The PDK used here is ASAP7 with modified .lib files: the timing, capacitance and power values were changed, while the .lef, .gds and wire RC files are unchanged. All results below are for the modified .lib, and differ from what the original PDK gives.

[config.mk]
export PLATFORM = asap7
export DESIGN_NAME = rw_write_responder
export DESIGN_NICKNAME = d
export VERILOG_FILES = /design/src/rtl/chronos_pkg.sv /design/src/rtl/fifo.sv /design/src/rtl/rw_write_responder.sv
export SDC_FILE = /design/constraint.sdc
export NUM_CORES = 1
export LEC_CHECK = 0
export ABC_AREA = 0
export BC_NLDM_LIB_FILES = /design/modified/asap7sc7p5t_AO_RVT_FF_nldm_211120.lib /design/modified/asap7sc7p5t_INVBUF_RVT_FF_nldm_220122.lib /design/modified/asap7sc7p5t_OA_RVT_FF_nldm_211120.lib /design/modified/asap7sc7p5t_SIMPLE_RVT_FF_nldm_211120.lib /design/modified/asap7sc7p5t_SEQ_RVT_FF_nldm_220123.lib
export BUFFER_PORTS_ARGS = -buffer_cell BUFx2_ASAP7_75t_R
export CAP_MARGIN = 5
export CELL_PAD_IN_SITES_DETAIL_PLACEMENT = 1
export CELL_PAD_IN_SITES_GLOBAL_PLACEMENT = 2
export CORE_AREA = 1.2 1.2 59.2 59.4
export CORNER = BC
export DETAILED_ROUTE_END_ITERATION = 10
export DIE_AREA = 0 0 60.4 60.6
export PLACE_DENSITY = 0.5
export RECOVER_POWER = 50
export SLEW_MARGIN = 40
export SYNTH_ARGS = -nofsm -noshare
export SYNTH_HDL_FRONTEND = slang
export SYNTH_SLANG_ARGS = --single-unit
[constraint.sdc]
# times in ps, capacitances in fF
create_clock -name clk -period 320 [get_ports clk]
set_clock_uncertainty 15 [all_clocks]
set_input_delay 64 -clock clk [delete_from_list [all_inputs] [get_ports clk]]
set_output_delay 64 -clock clk [all_outputs]
set_load 0.5 [all_outputs]
[src/rtl/chronos_pkg.sv]
// Shared types for the RW-stage datapath.
//   LOG_LINE_BYTES : log2 of bytes per data-array line (64-byte lines)
//   id_t           : thread id carried by stage writes and echoed on responses
//   resp_src_e     : origin of a registered array write (stage write or fill)
//   wr_stage_t     : contents of the single registered write stage
package chronos_pkg;

    localparam int LOG_LINE_BYTES = 6;
    localparam int LINE_BITS      = 512;
    localparam int LINE_BYTES     = LINE_BITS / 8;
    localparam int ADDR_LINE_W    = 32 - LOG_LINE_BYTES;

    typedef logic [3:0] id_t;

    typedef enum logic {
        RESP_SRC_STAGE = 1'b0,
        RESP_SRC_FILL  = 1'b1
    } resp_src_e;

    // line holds every address bit above the byte offset; the top level
    // keeps only the LOG_LINES bits that index its array.
    typedef struct packed {
        resp_src_e              src;
        logic [ADDR_LINE_W-1:0] line;
        logic [LINE_BITS-1:0]   data;
        logic [LINE_BYTES-1:0]  strb;
        id_t                    id;
    } wr_stage_t;

endpackage

[src/rtl/fifo.sv]
// Synchronous show-ahead FIFO.
//   clk, rstn : clock, synchronous active-low reset (clears pointers/count)
//   push/wdata: write an entry (caller guarantees !full)
//   pop       : consume head entry (caller guarantees !empty)
//   rdata     : head entry, valid while !empty
//   empty/full: occupancy flags
module fifo #(
    parameter int WIDTH     = 8,
    parameter int LOG_DEPTH = 2
) (
    input  logic             clk,
    input  logic             rstn,
    input  logic             push,
    input  logic [WIDTH-1:0] wdata,
    input  logic             pop,
    output logic [WIDTH-1:0] rdata,
    output logic             empty,
    output logic             full
);

    localparam int DEPTH = 2 ** LOG_DEPTH;
    localparam logic [LOG_DEPTH-1:0] PTR_ONE = LOG_DEPTH'(1);
    localparam logic [LOG_DEPTH:0]   CNT_ONE = (LOG_DEPTH + 1)'(1);
    localparam logic [LOG_DEPTH:0]   CNT_MAX = (LOG_DEPTH + 1)'(DEPTH);

    logic [WIDTH-1:0]     mem [DEPTH];
    logic [LOG_DEPTH-1:0] wr_ptr;
    logic [LOG_DEPTH-1:0] rd_ptr;
    logic [LOG_DEPTH:0]   count;

    assign rdata = mem[rd_ptr];
    assign empty = (count == '0);
    assign full  = (count == CNT_MAX);

    always_ff @(posedge clk) begin
        if (push) begin
            mem[wr_ptr] <= wdata;
        end
    end

    always_ff @(posedge clk) begin
        if (!rstn) begin
            wr_ptr <= '0;
            rd_ptr <= '0;
            count  <= '0;
        end else begin
            if (push) begin
                wr_ptr <= wr_ptr + PTR_ONE;
            end
            if (pop) begin
                rd_ptr <= rd_ptr + PTR_ONE;
            end
            if (push && !pop) begin
                count <= count + CNT_ONE;
            end else if (pop && !push) begin
                count <= count - CNT_ONE;
            end
        end
    end

endmodule

[src/rtl/rw_write_responder.sv]
// Responder end of the RW-stage write channel.
// Arbitrates byte-strobed stage writes against full-line fills, commits the
// winner to the data array one cycle after the grant, and returns one
// in-order response per stage write once it has been committed.
//   clk, rst              : clock, synchronous active-high reset
//   wvalid/wready/waddr/wdata/wstrb/wid : stage write request channel
//   bvalid/bready/bid     : write response channel
//   fill_valid/fill_ready/fill_addr/fill_data : memory-side line fills
//   arr_we/arr_addr/arr_wdata/arr_wstrb       : data-array write port
//   num_writes            : committed stage writes (wraps)
module rw_write_responder
    import chronos_pkg::*;
#(
    parameter int LOG_LINES      = 10,
    parameter int RESP_LOG_DEPTH = 2
) (
    input  logic                  clk,
    input  logic                  rst,
    input  logic                  wvalid,
    output logic                  wready,
    input  logic [31:0]           waddr,
    input  logic [LINE_BITS-1:0]  wdata,
    input  logic [LINE_BYTES-1:0] wstrb,
    input  id_t                   wid,
    output logic                  bvalid,
    input  logic                  bready,
    output id_t                   bid,
    input  logic                  fill_valid,
    output logic                  fill_ready,
    input  logic [31:0]           fill_addr,
    input  logic [LINE_BITS-1:0]  fill_data,
    output logic                  arr_we,
    output logic [LOG_LINES-1:0]  arr_addr,
    output logic [LINE_BITS-1:0]  arr_wdata,
    output logic [LINE_BYTES-1:0] arr_wstrb,
    output logic [31:0]           num_writes
);

    localparam int CW = RESP_LOG_DEPTH + 1;
    localparam logic [CW-1:0] CREDIT_MAX = CW'(2 ** RESP_LOG_DEPTH);
    localparam logic [CW-1:0] CREDIT_ONE = CW'(1);

    logic [CW-1:0] credits;
    logic          prio_fill;     // 1: fill wins the next contended cycle
    logic          stage_elig;
    logic          fill_elig;
    logic          grant_stage;
    logic          grant_fill;
    logic          contended;
    logic          resp_push;
    logic          resp_pop;
    logic          q_empty;
    logic          q_full;
    wr_stage_t     wr_p0;
    wr_stage_t     wr_p1;
    logic          vld_p1;

    // ---- p0: arbitration and request capture ----
    always_comb begin
        stage_elig  = wvalid && (credits != '0);
        fill_elig   = fill_valid;
        // Nothing is granted while reset is held, so a request presented
        // during reset is never half-accepted.
        grant_stage = !rst && stage_elig && (!fill_elig || !prio_fill);
        grant_fill  = !rst && fill_elig && (!stage_elig || prio_fill);
        contended   = !rst && stage_elig && fill_elig;

        wr_p0.src  = RESP_SRC_STAGE;
        wr_p0.line = waddr[31:LOG_LINE_BYTES];
        wr_p0.data = wdata;
        wr_p0.strb = wstrb;
        wr_p0.id   = wid;
        if (grant_fill) begin
            wr_p0.src  = RESP_SRC_FILL;
            wr_p0.line = fill_addr[31:LOG_LINE_BYTES];
            wr_p0.data = fill_data;
            wr_p0.strb = '1;
            wr_p0.id   = '0;
        end
    end

    assign wready     = grant_stage;
    assign fill_ready = grant_fill;

    always_ff @(posedge clk) begin
        if (rst) begin
            vld_p1 <= 1'b0;
        end else begin
            vld_p1 <= grant_stage || grant_fill;
        end
    end

    always_ff @(posedge clk) begin
        if (grant_stage || grant_fill) begin
            wr_p1 <= wr_p0;
        end
    end

    // ---- p1: array commit and response enqueue ----
    assign arr_we    = vld_p1;
    assign arr_addr  = wr_p1.line[LOG_LINES-1:0];
    assign arr_wdata = wr_p1.data;
    assign arr_wstrb = wr_p1.strb;

    assign resp_push = vld_p1 && (wr_p1.src == RESP_SRC_STAGE);
    assign resp_pop  = bvalid && bready;

    always_ff @(posedge clk) begin
        if (rst) begin
            credits    <= CREDIT_MAX;
            prio_fill  <= 1'b0;
            num_writes <= '0;
        end else begin
            if (grant_stage && !resp_pop) begin
                credits <= credits - CREDIT_ONE;
            end else if (resp_pop && !grant_stage) begin
                credits <= credits + CREDIT_ONE;
            end
            if (contended) begin
                prio_fill <= !prio_fill;
            end
            if (resp_push) begin
                num_writes <= num_writes + 32'd1;
            end
        end
    end

    // Credits reserve queue space, so a push can never meet a full queue.
    fifo #(
        .WIDTH    ($bits(id_t)),
        .LOG_DEPTH(RESP_LOG_DEPTH)
    ) u_resp_q (
        .clk  (clk),
        .rstn (!rst),
        .push (resp_push),
        .wdata(wr_p1.id),
        .pop  (resp_pop),
        .rdata(bid),
        .empty(q_empty),
        .full (q_full)
    );

    // ---- p2: response presentation ----
    assign bvalid = !q_empty;

    logic unused_bits;
    assign unused_bits = ^{waddr[LOG_LINE_BYTES-1:0], fill_addr[LOG_LINE_BYTES-1:0],
                           wr_p1.line[ADDR_LINE_W-1:LOG_LINES], q_full};

    always_ff @(posedge clk) begin
        if (!rst) begin
            assert (credits <= CREDIT_MAX)
                else $error("credit counter above pool size");
            assert (!(grant_stage && !resp_pop && credits == '0))
                else $error("credit counter underflow");
            assert (!(resp_pop && !grant_stage && credits == CREDIT_MAX))
                else $error("credit counter overflow");
            assert (!(resp_push && q_full && !resp_pop))
                else $error("response push into full queue");
        end
    end

endmodule

[asap7_excerpts/config.mk]
# Some lines of asap7/config.mk
# A value set with ?= is a default, which the design's own settings replace.
export DONT_USE_CELLS          = *x1p*_ASAP7* *xp*_ASAP7*
export DONT_USE_CELLS          += SDF* ICG*
export IO_PLACER_H             ?= M4
export IO_PLACER_V             ?= M5
export MIN_ROUTING_LAYER       ?= M2
export MIN_CLK_ROUTING_LAYER   ?= M4
export MAX_ROUTING_LAYER       ?= M7
[asap7_excerpts/tech.lef]
# Some lines of asap7/lef/asap7_tech_1x_201209.lef
LAYER M2
  TYPE ROUTING ;
  DIRECTION HORIZONTAL ;
  WIDTH 0.018 ;
  PITCH 0.045 0.036 ;
END M2
LAYER M3
  TYPE ROUTING ;
  DIRECTION VERTICAL ;
  PITCH 0.036 ;
  WIDTH 0.018 ;
END M3
LAYER M4
  TYPE ROUTING ;
  DIRECTION HORIZONTAL ;
  PITCH 0.048 ;
  WIDTH 0.024 ;
END M4
LAYER M5
  TYPE ROUTING ;
  DIRECTION VERTICAL ;
  PITCH 0.048 ;
  WIDTH 0.024 ;
END M5
LAYER M6
  TYPE ROUTING ;
  DIRECTION HORIZONTAL ;
  PITCH 0.064 ;
  WIDTH 0.032 ;
END M6
LAYER M7
  TYPE ROUTING ;
  DIRECTION VERTICAL ;
  PITCH 0.064 ;
  WIDTH 0.032 ;
  TYPE ROUTING ;
  DIRECTION VERTICAL ;
END M7
# Some lines of asap7/lef/asap7sc7p5t_28_R_1x_220121a.lef
SITE asap7sc7p5t
  CLASS CORE ;
  SIZE 0.054 BY 0.270 ;
END asap7sc7p5t
[asap7_excerpts/setRC.tcl]
# Some lines of asap7/setRC.tcl
# Resistance in kohm and capacitance in fF, per um of wire. Final timing uses extracted values instead.
set_layer_rc -layer M2 -resistance 4.62311E-02 -capacitance 1.84542E-01
set_layer_rc -layer M3 -resistance 3.63251E-02 -capacitance 1.53955E-01
set_layer_rc -layer M4 -resistance 2.03083E-02 -capacitance 1.89434E-01
set_layer_rc -layer M5 -resistance 1.93005E-02 -capacitance 1.71593E-01
set_layer_rc -layer M6 -resistance 1.18619E-02 -capacitance 1.76146E-01
set_layer_rc -layer M7 -resistance 1.25311E-02 -capacitance 1.47030E-01
set_wire_rc -signal -resistance 3.23151E-02 -capacitance 1.73323E-01
set_wire_rc -clock -resistance 5.13971E-02 -capacitance 1.44549E-01
[asap7_excerpts/modified/cells.lib]
/* Modified .lib (not the original ASAP7 values) */
/* An excerpt, not the whole library; the values are the modified ones that the flow read. Cells:
   for some kinds of gate, the type with the most instances after synthesis of the first run. It
   also covers part of the worst setup path after layout of the first run. Some of that path's arcs
   have their delay table, with only the index points near the path's slews and loads. The other
   tables are samples, cut to their first index points. Units and nominal conditions, the same in
   each file, are given once. Other cells, attributes and tables are omitted. */
/* /design/modified/asap7sc7p5t_AO_RVT_FF_nldm_211120.lib (modified) */
library (asap7sc7p5t_AO_RVT_FF_nldm_211120) {
  delay_model : table_lookup;
  capacitive_load_unit (1,ff);
  leakage_power_unit : "1pW";
  time_unit : "1ps";
  voltage_unit : "1V";
  input_threshold_pct_fall : 50;
  input_threshold_pct_rise : 50;
  nom_voltage : 0.77;
  output_threshold_pct_fall : 50;
  output_threshold_pct_rise : 50;
  slew_lower_threshold_pct_fall : 10;
  slew_lower_threshold_pct_rise : 10;
  slew_upper_threshold_pct_fall : 90;
  slew_upper_threshold_pct_rise : 90;
  lu_table_template (delay_template_7x7_x1) {
    variable_1 : input_net_transition;
    variable_2 : total_output_net_capacitance;
  }
  power_lut_template (power_template_7x7_x1) {
    variable_1 : input_transition_time;
    variable_2 : total_output_net_capacitance;
  }
  cell (AO21x1_ASAP7_75t_R) {
    area : 0.08748;
    leakage_power () {
      value : 57.4106;
    }
    pin (Y) {
      direction : output;
      function : "(A1 * A2) + (B)";
      max_capacitance : 46.08;
      timing () {
        related_pin : "A1";
        timing_sense : positive_unate;
        timing_type : combinational;
        cell_rise (delay_template_7x7_x1) {
          index_1 ("10, 20, 40");
          index_2 ("2.88, 5.76, 11.52");
          values ( \
            "15.8081, 22.0258, 34.284", \
            "17.0519, 23.3017, 35.5722", \
            "18.7436, 25.0583, 37.3907" \
          );
        }
      }
      internal_power () {
        related_pin : "B";
        when : "(!A1 * !A2)";
        rise_power (power_template_7x7_x1) {
          index_1 ("5, 10, 20");
          index_2 ("0.72, 1.44");
          values ( \
            "0.0859485, 0.0899919", \
            "0.0818216, 0.0851488", \
            "0.0794052, 0.0824212" \
          );
        }
      }
    }
    pin (A1) {
      direction : input;
      capacitance : 0.465006;
    }
    pin (A2) {
      direction : input;
      capacitance : 0.47563;
    }
    pin (B) {
      direction : input;
      capacitance : 0.475847;
    }
  }
}
/* /design/modified/asap7sc7p5t_INVBUF_RVT_FF_nldm_220122.lib (modified) */
library (asap7sc7p5t_INVBUF_RVT_FF_nldm_211120) {
  lu_table_template (delay_template_7x7_x1) {
    variable_1 : input_net_transition;
    variable_2 : total_output_net_capacitance;
  }
  power_lut_template (power_template_7x7_x1) {
    variable_1 : input_transition_time;
    variable_2 : total_output_net_capacitance;
  }
  cell (BUFx2_ASAP7_75t_R) {
    area : 0.0729;
    leakage_power () {
      value : 52.1872;
    }
    pin (Y) {
      direction : output;
      function : "A";
      max_capacitance : 92.16;
      internal_power () {
        related_pin : "A";
        rise_power (power_template_7x7_x1) {
          index_1 ("5, 10");
          index_2 ("1.44, 2.88, 5.76");
          values ( \
            "0.277128, 0.289774, 0.303197", \
            "0.268832, 0.279845, 0.292623" \
          );
        }
      }
    }
    pin (A) {
      direction : input;
      capacitance : 0.461634;
    }
  }
  cell (BUFx6f_ASAP7_75t_R) {
    area : 0.1458;
    pin (Y) {
      direction : output;
      function : "A";
      max_capacitance : 184.32;
      timing () {
        related_pin : "A";
        timing_sense : positive_unate;
        timing_type : combinational;
        cell_fall (delay_template_7x7_x1) {
          index_1 ("20, 40, 80");
          index_2 ("2.88, 5.76, 11.52");
          values ( \
            "17.7558, 19.5315, 22.4586", \
            "22.5231, 24.3972, 27.4601", \
            "29.21, 31.248, 34.542" \
          );
        }
      }
    }
    pin (A) {
      direction : input;
      capacitance : 1.06653;
    }
  }
  cell (INVx1_ASAP7_75t_R) {
    area : 0.04374;
    leakage_power () {
      value : 24.136;
    }
    pin (Y) {
      direction : output;
      function : "!A";
      max_capacitance : 46.08;
    }
    pin (A) {
      direction : input;
      capacitance : 0.560647;
    }
  }
  cell (INVx8_ASAP7_75t_R) {
    area : 0.1458;
    pin (Y) {
      direction : output;
      function : "!A";
      max_capacitance : 368.64;
      timing () {
        related_pin : "A";
        timing_sense : negative_unate;
        timing_type : combinational;
        cell_fall (delay_template_7x7_x1) {
          index_1 ("10, 20, 40, 80");
          index_2 ("23.04, 46.08, 92.16");
          values ( \
            "7.90854, 12.6242, 22.0113", \
            "9.93956, 14.7847, 24.1991", \
            "12.8307, 18.8123, 28.4552", \
            "16.3883, 24.3386, 36.4349" \
          );
        }
      }
    }
    pin (A) {
      direction : input;
      capacitance : 4.19954;
    }
  }
}
/* /design/modified/asap7sc7p5t_OA_RVT_FF_nldm_211120.lib (modified) */
library (asap7sc7p5t_OA_RVT_FF_nldm_211120) {
  lu_table_template (delay_template_7x7_x1) {
    variable_1 : input_net_transition;
    variable_2 : total_output_net_capacitance;
  }
  cell (OA21x2_ASAP7_75t_R) {
    area : 0.10206;
    leakage_power () {
      value : 73.4037;
    }
    pin (Y) {
      direction : output;
      function : "(A1 * B) + (A2 * B)";
      max_capacitance : 92.16;
      timing () {
        related_pin : "A1";
        timing_sense : positive_unate;
        timing_type : combinational;
        cell_rise (delay_template_7x7_x1) {
          index_1 ("5, 10, 20");
          index_2 ("1.44, 2.88");
          values ( \
            "13.2553, 15.4", \
            "14.4939, 16.6391", \
            "16.8685, 18.9916" \
          );
        }
      }
    }
    pin (A1) {
      direction : input;
      capacitance : 0.469951;
    }
    pin (A2) {
      direction : input;
      capacitance : 0.492852;
    }
    pin (B) {
      direction : input;
      capacitance : 0.483604;
    }
  }
}
/* /design/modified/asap7sc7p5t_SIMPLE_RVT_FF_nldm_211120.lib (modified) */
library (asap7sc7p5t_SIMPLE_RVT_FF_nldm_250407) {
  lu_table_template (delay_template_7x7) {
    variable_1 : input_net_transition;
    variable_2 : total_output_net_capacitance;
  }
  cell (AND2x2_ASAP7_75t_R) {
    area : 0.08748;
    pin (Y) {
      direction : output;
      function : "(A * B)";
      max_capacitance : 92.16;
      timing () {
        related_pin : "A";
        timing_sense : positive_unate;
        timing_type : combinational;
        cell_rise (delay_template_7x7) {
          index_1 ("5, 10, 20, 40");
          index_2 ("1.44, 2.88, 5.76");
          values ( \
            "11.8744, 13.9077, 17.4151", \
            "12.667, 14.6983, 18.2011", \
            "14.0815, 16.1236, 19.6367", \
            "16.1159, 18.1984, 21.7739" \
          );
        }
      }
    }
    pin (A) {
      direction : input;
      capacitance : 0.475043;
    }
    pin (B) {
      direction : input;
      capacitance : 0.484689;
    }
  }
  cell (AND3x1_ASAP7_75t_R) {
    area : 0.08748;
    cell_leakage_power : 47.0721;
    leakage_power () {
      value : 47.0721;
    }
    pin (Y) {
      direction : output;
      function : "(A * B * C)";
      max_capacitance : 46.08;
    }
    pin (A) {
      direction : input;
      capacitance : 0.54879;
    }
    pin (B) {
      direction : input;
      capacitance : 0.514455;
    }
    pin (C) {
      direction : input;
      capacitance : 0.54215;
    }
  }
  cell (NAND2x1_ASAP7_75t_R) {
    area : 0.08748;
    cell_leakage_power : 87.6274;
    leakage_power () {
      value : 87.6274;
    }
    pin (Y) {
      direction : output;
      function : "(!A) + (!B)";
      max_capacitance : 46.08;
    }
    pin (A) {
      direction : input;
      capacitance : 0.981872;
    }
    pin (B) {
      direction : input;
      capacitance : 0.9833;
    }
  }
  cell (NAND3x2_ASAP7_75t_R) {
    area : 0.2916;
    pin (Y) {
      direction : output;
      function : "(!A) + (!B) + (!C)";
      max_capacitance : 92.16;
      timing () {
        related_pin : "C";
        timing_sense : negative_unate;
        timing_type : combinational;
        cell_rise (delay_template_7x7) {
          index_1 ("10, 20, 40, 80");
          index_2 ("1.44, 2.88, 5.76");
          values ( \
            "11.7553, 13.7311, 17.5183", \
            "14.906, 16.9038, 20.714", \
            "19.9882, 22.5207, 26.9689", \
            "27.4659, 30.797, 36.464" \
          );
        }
      }
    }
    pin (A) {
      direction : input;
      capacitance : 2.6309;
    }
    pin (B) {
      direction : input;
      capacitance : 2.56706;
    }
    pin (C) {
      direction : input;
      capacitance : 2.38174;
    }
  }
  cell (NOR2x1_ASAP7_75t_R) {
    area : 0.08748;
    cell_leakage_power : 50.4602;
    leakage_power () {
      value : 50.4602;
    }
    pin (Y) {
      direction : output;
      function : "(!A * !B)";
      max_capacitance : 46.08;
      timing () {
        related_pin : "A";
        timing_sense : negative_unate;
        timing_type : combinational;
        cell_rise (delay_template_7x7) {
          index_1 ("5, 10, 20");
          index_2 ("0.72, 1.44");
          values ( \
            "7.07036, 9.03887", \
            "8.34035, 10.3717", \
            "9.97651, 12.3984" \
          );
        }
      }
    }
    pin (A) {
      direction : input;
      capacitance : 0.806186;
    }
    pin (B) {
      direction : input;
      capacitance : 0.817101;
    }
  }
  cell (OR3x1_ASAP7_75t_R) {
    area : 0.08748;
    cell_leakage_power : 48.0524;
    leakage_power () {
      value : 48.0524;
    }
    pin (Y) {
      direction : output;
      function : "(A) + (B) + (C)";
      max_capacitance : 46.08;
      timing () {
        related_pin : "A";
        timing_sense : positive_unate;
        timing_type : combinational;
        cell_rise (delay_template_7x7) {
          index_1 ("5, 10");
          index_2 ("0.72, 1.44");
          values ( \
            "6.19103, 7.48098", \
            "7.06316, 8.35475" \
          );
        }
      }
    }
    pin (A) {
      direction : input;
      capacitance : 0.496808;
    }
    pin (B) {
      direction : input;
      capacitance : 0.466022;
    }
    pin (C) {
      direction : input;
      capacitance : 0.491164;
    }
  }
  cell (XNOR2x2_ASAP7_75t_R) {
    area : 0.16038;
    cell_leakage_power : 106.512;
    leakage_power () {
      value : 106.512;
    }
    pin (Y) {
      direction : output;
      function : "(A * B) + (!A * !B)";
      max_capacitance : 92.16;
      timing () {
        related_pin : "A";
        timing_sense : non_unate;
        timing_type : combinational;
        cell_rise (delay_template_7x7) {
          index_1 ("5, 10");
          index_2 ("1.44, 2.88");
          values ( \
            "18.2471, 20.2424", \
            "19.2638, 21.2639" \
          );
        }
      }
    }
    pin (A) {
      direction : input;
      capacitance : 1.07142;
    }
    pin (B) {
      direction : input;
      capacitance : 1.0042;
    }
  }
}
/* /design/modified/asap7sc7p5t_SEQ_RVT_FF_nldm_220123.lib (modified) */
library (asap7sc7p5t_SEQ_RVT_FF_nldm_220123) {
  lu_table_template (delay_template_7x7) {
    variable_1 : input_net_transition;
    variable_2 : total_output_net_capacitance;
  }
  power_lut_template (passive_power_template_7x1) {
    variable_1 : input_transition_time;
  }
  cell (DFFHQNx1_ASAP7_75t_R) {
    area : 0.2916;
    leakage_power () {
      value : 108.503;
    }
    pin (QN) {
      direction : output;
      function : "IQN";
      max_capacitance : 46.08;
    }
    pin (CLK) {
      direction : input;
      capacitance : 0.381067;
      internal_power () {
        when : "(!D * !QN)";
        fall_power (passive_power_template_7x1) {
          index_1 ("5, 10");
          values ( \
            "0.810231, 0.803691" \
          );
        }
      }
    }
    pin (D) {
      direction : input;
      capacitance : 0.453585;
    }
    ff (IQN,IQNN) {
      clocked_on : "CLK";
      next_state : "!D";
    }
  }
  cell (DFFHQNx2_ASAP7_75t_R) {
    area : 0.30618;
    pin (QN) {
      direction : output;
      function : "IQN";
      max_capacitance : 92.16;
      timing () {
        related_pin : "CLK";
        timing_sense : non_unate;
        timing_type : rising_edge;
        cell_fall (delay_template_7x7) {
          index_1 ("10, 20");
          index_2 ("2.88, 5.76");
          values ( \
            "44.1712, 50.4994", \
            "46.8227, 53.1502" \
          );
        }
      }
    }
    pin (CLK) {
      direction : input;
      capacitance : 0.38103;
    }
    pin (D) {
      direction : input;
      capacitance : 0.453734;
    }
    ff (IQN,IQNN) {
      clocked_on : "CLK";
      next_state : "!D";
    }
  }
}
# results with the modified .lib
### Word-level counts from Yosys, hierarchy flattened

Memories as Yosys holds them, arrays and structs flattened. A register that Yosys moved wholly into a read port is not among the register bits.
Cells that the tools add are included.

* output and inout bits: 626
* memories kept: 1
* memory bits (writable): 16
* register bits after elaboration: 635
* word-level logic and storage cells: 57
* input port bits: 1161

* mux-type cells: 9
* add/sub/neg operators: 7
* reduce and logical (&&, ||, !) cells: 27
* bitwise operators: 1

Memories
* u_resp_q.mem: depth 4, bits a word 4, rd ports 1, clocked after Yosys merged registers in 1, wr ports 1, line fifo.sv:26 `logic [WIDTH-1:0] mem [DEPTH];`

Operators with widths (count)
* $mux 607: 1
* $add 32x1->32 const B: 1
* $logic_and 1x1->1: 12
* $mux 3: 4
* $logic_not 1->1: 8
* $add 3x1->3 const B: 2
* $sub 3x1->3 const B: 2
* $add 2x1->2 const B: 2
* $mux 2: 2
* $reduce_bool 2->1: 2
* $logic_not 3->1: 1
* $logic_or 1x1->1: 3
* $reduce_bool 3->1: 1
* $mux 1: 2
* $not 1->1: 1

### Longest topological paths before layout

Gate-level depths: netlist of the first run.

* word-level depth: 8
* depth in mapped cells: 10
* mapped depth without buffers: 6

### Cells and area by module

From an unflattened synthesis of the first run, not the netlist that was laid out.

* cell total of the unflattened synthesis: 4810
* area total of the unflattened synthesis: 526.425 µm²

Modules (own cells, without submodules)
* rw_write_responder: instances 1, area an instance 509.440 µm², seq. area each 183.125 µm², cells each 4680
* fifo: instances 1, area an instance 16.986 µm², seq. area each 7.290 µm², cells each 130

### Least setup slack after synthesis of the first run

OpenSTA, ideal clock, no wires.

* kind: input -> output
* from: in rst
* to: out fill_ready
* required time: 241.0 ps
* stages: 8
* buffers on the path: 4
* data arrival time: 170.4 ps
* path slack: 70.6 ps
* path through: BUFx3 > INVx1 > NAND2x1 > AO21x2 > INVx2 > BUFx6f > BUFx3 > BUFx3

* longest elaborated chain between the ends: 3

Ends and longest elaborated chain
* start, declared: line rw_write_responder.sv:18 `input logic rst,`
* $logic_not 1->1
* $logic_and 1x1->1 (2 in series): line rw_write_responder.sv:65 `grant_fill = !rst && fill_elig && (!stage_elig || prio_fill);`
* end, declared: line rw_write_responder.sv:29 `output logic fill_ready,`

No other way between the ends.

### Worst setup path after layout of the first run

* from: reg credits[0]
* to: out fill_ready

* longest elaborated chain between the ends: 5

Ends and longest elaborated chain
* start, declared: line rw_write_responder.sv:43 `logic [CW-1:0] credits;`
* start signal, assigned: line rw_write_responder.sv:115 `credits <= credits - CREDIT_ONE;`
* start signal, assigned: line rw_write_responder.sv:117 `credits <= credits + CREDIT_ONE;`
* $reduce_bool 3->1: line rw_write_responder.sv:60 `stage_elig = wvalid && (credits != '0);`
* $logic_and 1x1->1: line rw_write_responder.sv:60
* $logic_not 1->1: line rw_write_responder.sv:65
* $logic_or 1x1->1: line rw_write_responder.sv:65
* $logic_and 1x1->1: line rw_write_responder.sv:65

No other way between the ends.

### The excerpt's cells in the synthesized netlist of the first run

Cells by type
* AO21x1: count 1184, area 103.576 µm²
* BUFx2: count 945, area 68.890 µm²
* DFFHQNx1: count 653, area 190.415 µm²
* INVx1: count 642, area 28.081 µm²
* OR3x1: count 618, area 54.063 µm²
* OA21x2: count 539, area 55.010 µm²
* NAND2x1: count 30, area 2.624 µm²
* BUFx6f: count 23, area 3.353 µm²
* XNOR2x2: count 21, area 3.368 µm²
* AND3x1: count 21, area 1.837 µm²
* AND2x2: count 19, area 1.662 µm²
* NOR2x1: count 8, area 0.700 µm²
* types not in the excerpt (15): count 99, area 10.512 µm²
* all cells: count 4802, area 524.093 µm²

### Cell delays on the worst setup path of the routed design of the first run

Extracted parasitics: loads include the wires, and delays are computed at the effective capacitance, not at the whole load.

* kind: register -> output
* launch clock arrival: 82.0 ps

Arc by arc
* DFFHQNx2: timing arc CLK->QN, edges rise->fall, wire delay to the input 0.0 ps, input transition 11.8 ps, fanout 2, load capacitance 3.14 fF, arc delay 45.1 ps
* NAND3x2: timing arc C->Y, edges fall->rise, wire delay to the input 0.3 ps, input transition 21.2 ps, fanout 2, load capacitance 1.34 fF, arc delay 15.0 ps
* AND2x2: timing arc A->Y, edges rise->rise, wire delay to the input 0.2 ps, input transition 15.6 ps, fanout 4, load capacitance 4.86 fF, arc delay 17.4 ps
* AO21x1: timing arc A1->Y, edges rise->rise, wire delay to the input 1.4 ps, input transition 16.4 ps, fanout 2, load capacitance 5.18 fF, arc delay 21.1 ps
* INVx8: timing arc A->Y, edges rise->fall, wire delay to the input 0.9 ps, input transition 28.5 ps, fanout 23, load capacitance 38.94 fF, arc delay 8.3 ps
* BUFx6f: timing arc A->Y, edges fall->fall, wire delay to the input 3.9 ps, input transition 26.1 ps, fanout 1, load capacitance 1.82 fF, arc delay 18.5 ps

* data arrival time: 214.4 ps
* required time: 241.0 ps
* path slack: 26.6 ps

# results with the modified .lib
==> impl_metrics.tcl, run 1 <==
set metrics [dict create \
    outcome "completed" \
    hold_ws_ps 6.74 \
    die_y_um 60.6 \
    drc 0 \
    dp_cells 6363 \
    grt_pass1_vias 50700 \
    power_mw 15.3 \
    wirelength_m2_um 12300 \
    grt_overflow_total 0 \
    syn_area_um2 524 \
    p_leak_nw 310 \
    numCtsBuffers 47 \
    setup_viol_count_final 0 \
    clkPwrFrac_pct 25.8 \
    grt_pass1_wl_um 41800 \
    n_antenna_cell 0 \
    vias 57200 \
    synthToLayoutAreaGrowth_pct 49.4 \
    place_area_um2 614 \
    timing.fmax_ghz 3.41 \
    synth_cell_type_count 27 \
    die_w_um 60.4 \
    dr_wl_m4_um 4490 \
    p_per_area_nw_per_um2 19500 \
    grt_usage_pct 10.1 \
    hold_start "wdata[13]" \
    worst_pin_slew_ps 185 \
    start_util_pct 15.6 \
    place.detailed.hpwl_um 26400 \
    critical_path.startpoint_type "register" \
    maxSlewHeadroom_pct 42.3 \
    rsz0062_at_grt "no" \
    period_share_pct 91.7 \
    timing.rr.end "arr_wdata[152]$_DFFE_PP_" \
    gp_congestion 0.598 \
    wl_um 32800 \
    period_minus_slack_ps 293 \
    wl_per_cell_um 3.90 \
    cp_max_fo 23 \
    clk_path_buf_depth 3 \
    switching_share_pct 24.2 \
    yosys_warnings 1 \
    cap_violations 0 \
    postRouteAntennaNets 0 \
    power_frac_comb_pct 40.5 \
    drive_gt1_share_pct 58.8 \
    finalSetupTns_ps 0 \
    net-switching-power_mw 3.69 \
    vias_per_cell 6.81 \
    synth_top_area_share_pct 36.3 \
    seq_area_frac_synth_pct 36.3 \
    htree_levels 2 \
    hold_viol 0 \
    cts_tree "built" \
    std_cell_rows 215 \
    clk_pin_slew_ps 13 \
    ys_seq_elements 653 \
    nets 8883 \
    synthCells 4802 \
    rrSetupSlack_ps 28 \
    reg2reg_depth 9 \
    clock-sinks 653 \
    die_area_um2 3660 \
    final_common_cell "BUFx2" \
    clk_latency_ps 83 \
    cp.required_ps 241 \
    dr.first_iter.drc_count 933 \
    critPathLaunch "credits[0]$_SDFFE_PP0P_" \
    irDropWorstVdd_mv 7.34 \
    cts_root_buf "BUFx16f" \
    internal_power_mw 11.6 \
    syn-num-nets 5963 \
    stdcell_count 8405 \
    cp-endpoint "fill_ready" \
    syn_area_per_cell_um2 0.109 \
    core_area_um2 3360 \
    final_cell_mix "3706 x BUFx2, 1184 x AO21x1, 651 x DFFHQNx1, 641 x INVx1, 618 x OR3x1" \
    crit_path_end_kind "primary output" \
    grt_max_degree 88 \
    hold_path.class "input pin to register" \
    critPathArrivalTime_ps 214 \
    crit_type "register to primary output" \
    final_max_slew_viol_count 0 \
    synthTopCellsByArea "DFFHQNx1 36%, AO21x1 20%, BUFx2 13%, OA21x2 10%, OR3x1 10%" \
    io_buffers 1742 \
    r2r_start "credits[0]$_SDFFE_PP0P_" \
    first_pass_iters 4 \
    power_frac_seq_pct 33.7 \
    yosys.area.top_type "DFFHQNx1" \
    pin_count 1787 \
    final_cell_area_um2 783 \
    wl_m3_um 13200 \
]
[cell usage after synthesis]
cell / n
OR5x1: 12
AND2x4: 1
XOR2x2: 1
INVx1: 642
NOR2x1: 8
AOI21x1: 4
OA211x2: 12
AND4x1: 2
OAI21x1: 17
OR2x2: 11
DFFHQNx1: 653
AO21x1: 1184
NAND3x1: 2
AND2x2: 19
XNOR2x2: 21
AO21x2: 1
OA21x2: 539
AND3x1: 21
AND5x1: 1
BUFx2: 945
INVx2: 1
NAND2x1: 30
BUFx6f: 23
BUFx3: 21
BUFx4f: 2
OR3x1: 618
OR4x1: 11
[worst max-delay path, stage by stage, from the launching register on]
cell,delay (ps)
DFFHQNx2,45
NAND3x2,15
AND2x2,17
AO21x1,21
INVx8,8
BUFx6f,19
[kinds of logic after synthesis]
family | synth area share (%)
flops | 36.3
compound gates | 31.0
buf+inv | 19.5
xor+xnor | 0.673
simple gates | 12.4
[flip-flops by register name, summed over array words and instances (netlist names), 2 cells and up, named ones only]
register,count
arr_addr,10
arr_wdata,512
arr_wstrb,64
credits,3
num_writes,32
u_resp_q.count,3
u_resp_q.mem,16
u_resp_q.rd_ptr,2
u_resp_q.wr_ptr,2
wr_p1,5
[metrics by stage]
step	util [%]	worst slack, ps
after detailed placement	18.3	28.8
final	23.3	26.6
after global placement	18.3	29.7
after floorplan	-	70.6
after global routing	23.3	7.12
after CTS	21.9	0.394
[power groups by stage]
stage / clock network, mW / registers (mW) / logic, mW
CTS: 3.99 / 5.14 / 5.84
global route: 4.09 / 5.17 / 6.51
floorplan: 0 / 5.22 / 3.72
global placement: 0 / 5.24 / 4.88
finish: 3.94 / 5.14 / 6.19
detailed placement: 0 / 5.25 / 4.90
[what timing repair did]
item                                    in CTS  in global routing
setup buffers                                8                  0
endpoints found under the setup margin       6                  0
hold buffers                              1294                654
gates resized for setup                     11                  0
endpoints found under the hold margin      605                354
[layer usage]
| metal | part of all wire [%] | vias to the layer above | track usage, % |
|---|---|---|---|
| M2 | 37 | 31300 | 20.5 |
| M1 | - | 21100 | - |
| M4 | 14 | 1209 | 7.32 |
| M6 | 0.17 | 4 | 0.166 |
| M5 | 8.3 | 18 | 5.74 |
| M3 | 40 | 3579 | 16.9 |
| M7 | 0 | - | 0 |
[cell type report]
| cell class | count | area (um2) |
|---|---|---|
| clock inverters | 16 | 1.79 |
| inverters | 643 | 28.2 |
| well taps | 647 | 18.9 |
| clock buffers | 69 | 24.1 |
| flip-flops and latches | 653 | 190 |
| repair buffers | 3861 | 288 |
| fillers | 18700 | 2580 |
| multi-input cells | 2516 | 232 |
[worst min path at each step]
stage	slack [ps]	depth (start not counted)	to
final	7	5	arr_wdata[13]$_DFFE_PP_
after global routing	-1	5	arr_wdata[57]$_DFFE_PP_
after CTS	-39	2	arr_wdata[122]$_DFFE_PP_
after detailed placement	24	2	u_resp_q.mem[0][2]$_DFFE_PP_
after global placement	24	2	u_resp_q.mem[0][3]$_DFFE_PP_
after floorplan	20	1	num_writes[16]$_SDFFE_PP0P_
Note: power is estimated with default switching activity, not from simulation.
==> inputs of run 2 (changes only) <==
Settings changed: ABC_AREA 0 to 1, ABC_CLOCK_PERIOD_IN_PS set to 320, CORE_AREA 1.2 1.2 59.2 59.4 to 1.2 1.2 60.5 60.7, DIE_AREA 0 0 60.4 60.6 to 0 0 61.7 61.9, PLACE_DENSITY 0.5 to 0.46.
# results with the modified .lib
==> impl_metrics.tcl, run 2 <==
set metrics [dict create \
    outcome "finished with violations" \
    violations "negative hold slack" \
    cp_max_fo 24 \
    yosys_warnings 1 \
    timing.rr.end "arr_wdata[116]$_DFFE_PP_" \
    cts_root_buf "BUFx16f" \
    drc 0 \
    cap_violations 0 \
    clock-sinks 653 \
    reg2reg_depth 11 \
    die_w_um 61.7 \
    period_minus_slack_ps 295 \
    n_antenna_cell 0 \
    p_per_area_nw_per_um2 18200 \
    final_cell_mix "4373 x BUFx2, 657 x INVx1, 652 x DFFHQNx1, 573 x NOR2x1, 543 x AOI21x1" \
    vias 53600 \
    synthTopCellsByArea "DFFHQNx1 38%, OAI22x1 15%, AOI21x1 13%, BUFx2 12%, NOR2x1 10%" \
    m4_usage_pct 5.35 \
    cp_slowest_cell "DFFHQNx1" \
    std_cell_rows 219 \
    place_ws_ps 27.2 \
    period_share_pct 92.1 \
    rsz0062_at_grt "no" \
    clk_pin_slew_ps 13 \
    hold_start "wdata[136]" \
    globalRoutem2Util_pct 17.4 \
    synthFlopType "DFFHQNx1" \
    synth_cell_type_count 22 \
    drive_gt1_share_pct 59.1 \
    synth_top_area_share_pct 37.9 \
    timing.final.ws_setup_ps 25.4 \
    crit_buf_inv 6 \
    synthCells 4138 \
    hold_end "arr_wdata[136]$_DFFE_PP_" \
    wl_um 29400 \
    cp.required_ps 375 \
    vias_per_cell 6.27 \
    fillerInstances 19200 \
    postRouteAntennaNets 0 \
    grt_pass1_wl_um 37300 \
    grt_usage_pct 8.62 \
    place.detailed.hpwl_um 23900 \
    grt.busiest_layer "M2" \
    first_pass_iters 4 \
    start_util_pct 14.4 \
    syn-num-nets 5299 \
    yosys.area.top_type "DFFHQNx1" \
    hold_ws_ps -23.4 \
    nets 9014 \
    syn_area_per_cell_um2 0.121 \
    cts_tree "built" \
    p_leak_nw 314 \
    worst_pin_slew_ps 241 \
    crit_chain "NAND2x1, OA21x2, AO21x2, BUFx3, BUFx6f, BUFx6f, BUFx6f, NOR2x1, BUFx2, OAI22x1, BUFx2" \
    setup_viol_count_final 0 \
    dr.first_iter.drc_count 551 \
    use_m3_pct 14.7 \
    synthToLayoutAreaGrowth_pct 63.3 \
    power_mw 14.9 \
    core_area_um2 3500 \
    wl_per_cell_um 3.44 \
    cp_slowest_stage_delay_ps 38 \
    worstSetupPathDepth 11 \
    numCtsBuffers 48 \
    async_reset_ff_share_pct 0 \
    clk_latency_ps 82 \
    crit_path_end_kind "register" \
    die_y_um 61.9 \
    seq_area_frac_synth_pct 37.9 \
    grt_max_degree 66 \
    synth_common_cells "853 x BUFx2, 658 x INVx1, 653 x DFFHQNx1" \
    gp_congestion 0.603 \
    rrSetupSlack_ps 25 \
    irDropWorstVdd_mv 8.54 \
    syn_area_um2 503 \
    clk_path_buf_depth 3 \
    final_common_cell "BUFx2" \
    final_max_slew_viol_count 0 \
    crit_family "buffers and inverters" \
    critPathArrivalTime_ps 349 \
    critical_path.startpoint_type "register" \
    r2r_start "credits[1]$_SDFFE_PP0P_" \
    ys_seq_elements 653 \
    htree_levels 2 \
    largest_register_ffs 512 \
    crit_path_frequent_cell "BUFx6f" \
    synthMostInstantiatedCell "BUFx2" \
    timing.fmax_ghz 3.39 \
    hold_viol 276 \
    io_buffers 1742 \
    die_area_um2 3820 \
    grt_pass1_vias 44600 \
    crit_type "register to register" \
    maxSlewHeadroom_pct 24.8 \
    pin_count 1787 \
    hold_path_depth 3 \
    hold_path.class "input pin to register" \
    grt_overflow_total 0 \
]
## run 2: cell types whose count changed in the layout (fill, tap and decap cells not counted), sizes merged, moves of 16 or more
cell,delta
AO21,-1026
BUF,+661
OR3,-610
NOR2,+565
AOI21,+539
OA21,-524
OAI22,+522
INV,+21
XNOR2,-21
NAND2,+19
AND2,-16
## run 2: cell type report
| class | instances | area, um2 | share of cell area, % |
|---|---|---|---|
| clock buffer | 68 | 24.3 | 2.96 |
| clock inverter | 21 | 1.85 | 0.226 |
| inverter | 658 | 29.2 | 3.55 |
| multi-input combinational | 1968 | 221 | 26.9 |
| sequential | 653 | 190 | 23.2 |
| tap | 659 | 19.2 | 2.34 |
| timing repair buffer | 4523 | 335 | 40.9 |
| timing repair inverter | 1 | 0.0437 | 0.00533 |
## run 2: cells by family (layout without fill, tap and decap cells)
family,count (synthesis),after routing,synth area share [%]
and+or+nand+nor,685,685,12.0
AOI/OAI and AO/OA,1281,1281,31.8
DFF,653,653,37.9
buffers and inverters,1517,5271,18.2
xor gates and xnor gates,2,2,0.0638
## run 2: routing by layer
layer / routed length, um / part of all wire, % / vias up
M1: - / - / 20300
M2: 10900 / 37 / 29000
M3: 12500 / 42 / 3151
M4: 3310 / 11 / 1177
M5: 2710 / 9.2 / 6
M6: 0 / 0 / 0
M7: 0 / 0 / -
## run 2: power by group
part	total [mW]	internal [mW]	switching, mW
clock	3.95	2.81	1.15
combinational	5.44	3.31	2.13
sequential	5.52	5.00	0.519
## run 2: worst max path at each step
stage	from	to	slack [ps]
after global placement	rst	arr_wdata[446]$_DFFE_PP_	27
after CTS	credits[1]$_SDFFE_PP0P_	fill_ready	-5
after floorplan	rst	wready	80
after global routing	credits[1]$_SDFFE_PP0P_	arr_wdata[117]$_DFFE_PP_	6
final	credits[1]$_SDFFE_PP0P_	arr_wdata[116]$_DFFE_PP_	25
after detailed placement	wvalid	arr_wdata[264]$_DFFE_PP_	27
## run 2: worst min-delay path: stages
cell and delay [ps]:
BUFx2 12, AOI21x1 7, OAI22x1 5
## run 2: repair_timing
item                       4_1_cts  5_1_grt
setup buffers                    7        0
setup endpoints to repair        6        0
hold endpoints to repair       627      590
resized for setup               15        0
hold buffers                  1190     1427
## run 2: stage by stage
step	instances	TNS, ps	area, um2	hold WS [ps]	util (%)
6_report	8551	0	821	-23.4	23.4
5_1_grt	8551	0	821	-35.1	23.4
2_1_floorplan	4138	0	503	15.7	-
3_3_place_gp	5837	0	603	16.5	17.2
3_5_place_dp	5837	0	603	16.5	17.2
4_1_cts	7124	-5.33	717	-55.2	20.5
==> inputs of run 3 (changes only) <==
Settings changed: SETUP_SLACK_MARGIN set to 50.0, SKIP_CTS_REPAIR_TIMING set to 1.
# results with the modified .lib
==> impl_metrics.tcl, run 3 (synthesized netlist as in run 2, its figures left out) <==
set metrics [dict create \
    power_frac_seq_pct 39.6 \
    cts_tree "built" \
    gp_congestion 0.603 \
    hold_start "fill_data[10]" \
    switching_share_pct 25.8 \
    period_minus_slack_ps 294 \
    maxSlewHeadroom_pct 23.9 \
    grt_max_degree 66 \
    rsz0062_at_grt "yes" \
    final_max_slew_viol_count 0 \
    critPathArrivalTime_ps 354 \
    grt_pass1_wl_um 35600 \
    drive_gt1_share_pct 50.7 \
    clkPwrFrac_pct 28.3 \
    crit_path_end_kind "register" \
    dr.first_iter.drc_count 533 \
    crit_type "register to register" \
    wl_per_cell_um 3.99 \
    postRouteAntennaNets 0 \
    crit_chain "NAND2x1, OA21x2, BUFx2, NAND2x1, BUFx3, NAND2x2, BUFx12f, BUFx2, OAI22x1, BUFx2" \
    r2r_start "credits[0]$_SDFFE_PP0P_" \
    outcome "finished with violations" \
    first_pass_iters 4 \
    std_cell_rows 219 \
    clock-sinks 653 \
    start_util_pct 14.4 \
    grt_pass1_vias 38800 \
    largest_register_ffs 512 \
    crit_path_frequent_cell "BUFx2" \
    crit_family "buffers and inverters" \
    grt_usage_pct 8.38 \
    clk_path_buf_depth 3 \
    cp_max_fo 30 \
    vias 47500 \
    clk_pin_slew_ps 14 \
    worst_pin_slew_ps 244 \
    die_y_um 61.9 \
    clk_latency_ps 82 \
    vias_per_cell 6.61 \
    htree_levels 2 \
    core_area_um2 3500 \
    net-switching-power_mw 3.59 \
    cap_violations 0 \
    synthToLayoutAreaGrowth_pct 44.7 \
    grt_overflow_total 0 \
    cts_root_buf "BUFx16f" \
    wl_um 28700 \
    place_ws_ps 27.2 \
    power_frac_comb_pct 32.1 \
    n_antenna_cell 0 \
    die_area_um2 3820 \
    timing.final.ws_setup_ps 25.6 \
    hold_viol 586 \
    p_leak_nw 281 \
    crit_buf_inv 5 \
    violations "negative hold slack" \
    final_cell_mix "2951 x BUFx2, 656 x INVx1, 652 x DFFHQNx1, 563 x NOR2x1, 543 x AOI21x1" \
    cp.required_ps 380 \
    io_buffers 1742 \
    timing.fmax_ghz 3.40 \
    place.detailed.hpwl_um 23900 \
    cp_slowest_stage_delay_ps 60 \
    nets 7650 \
    hold_path.class "input pin to register" \
    period_share_pct 92.0 \
    p_per_area_nw_per_um2 19100 \
    drc 0 \
    pin_count 1787 \
    setup_viol_count_final 0 \
    cp_slowest_cell "BUFx2" \
    fillerInstances 17900 \
    critPathLaunch "credits[0]$_SDFFE_PP0P_" \
    numCtsBuffers 48 \
    critical_path.startpoint_type "register" \
    internal_power_mw 10.3 \
    final_common_cell "BUFx2" \
    irDropWorstVdd_mv 8.19 \
    die_w_um 61.7 \
    hold_ws_ps -28.1 \
]
## run 3: changes by cell type in the layout (fill, tap and decap cells not counted), sizes merged
cell	previous run	this run
BUF	4591	3226
INV	678	680
CKINVDC	2	1
## run 3: per-stage QoR
step	util [%]	cells	TNS [ps]	area, um2	power (mW)
global placement	17.2	5837	0	603	9.58
global route	20.8	7187	0	728	14.4
finish	20.8	7187	0	728	13.9
detailed placement	17.2	5837	0	603	9.58
CTS	18.0	5926	-133	629	13.5
floorplan	-	4138	0	503	8.29
## run 3: worst register-to-register path: cells and delay by family (launching register included)
family                 cells  stage delay [ps]
AOI/OAI and AO/OA          2               48
and+or+nand+nor            3               41
buffers and inverters      5              139
DFF                        1               45
## run 3: final timing paths
path	endpoint	slack (ps)	cells past startpoint
worst max register to register	arr_wdata[452]$_DFFE_PP_	26	10
worst max-delay path	arr_wdata[452]$_DFFE_PP_	26	10
worst min-delay path	arr_wdata[10]$_DFFE_PP_	-28	3
worst min register to register	arr_wdata[412]$_DFFE_PP_	17	1
## run 3: layer usage
layer | track usage (%) | wire (um)
M3 | 13.7 | 11600
M5 | 5.77 | 2980
M7 | 0 | 0
M6 | 0 | 0
M2 | 16.6 | 10700
M4 | 5.91 | 3430
## run 3: final cells by class
type | instances | area [um2] | share of cell area, %
clock buffers | 68 | 24.3 | 3.34
clock inverters | 21 | 1.85 | 0.255
inverters | 658 | 29.0 | 3.98
multi-input cells | 1968 | 221 | 30.4
flip-flops and latches | 653 | 190 | 26.2
well taps | 659 | 19.2 | 2.64
repair buffers | 3158 | 241 | 33.2
repair inverters | 2 | 0.175 | 0.0240
## run 3: power groups by stage
stage	clock, mW	combinational (mW)	sequential (mW)
2_1_floorplan	0	2.78	5.51
3_3_place_gp	0	3.97	5.61
3_5_place_dp	0	3.96	5.61
4_1_cts	4.04	3.98	5.51
5_1_grt	4.13	4.76	5.55
6_report	3.95	4.47	5.51
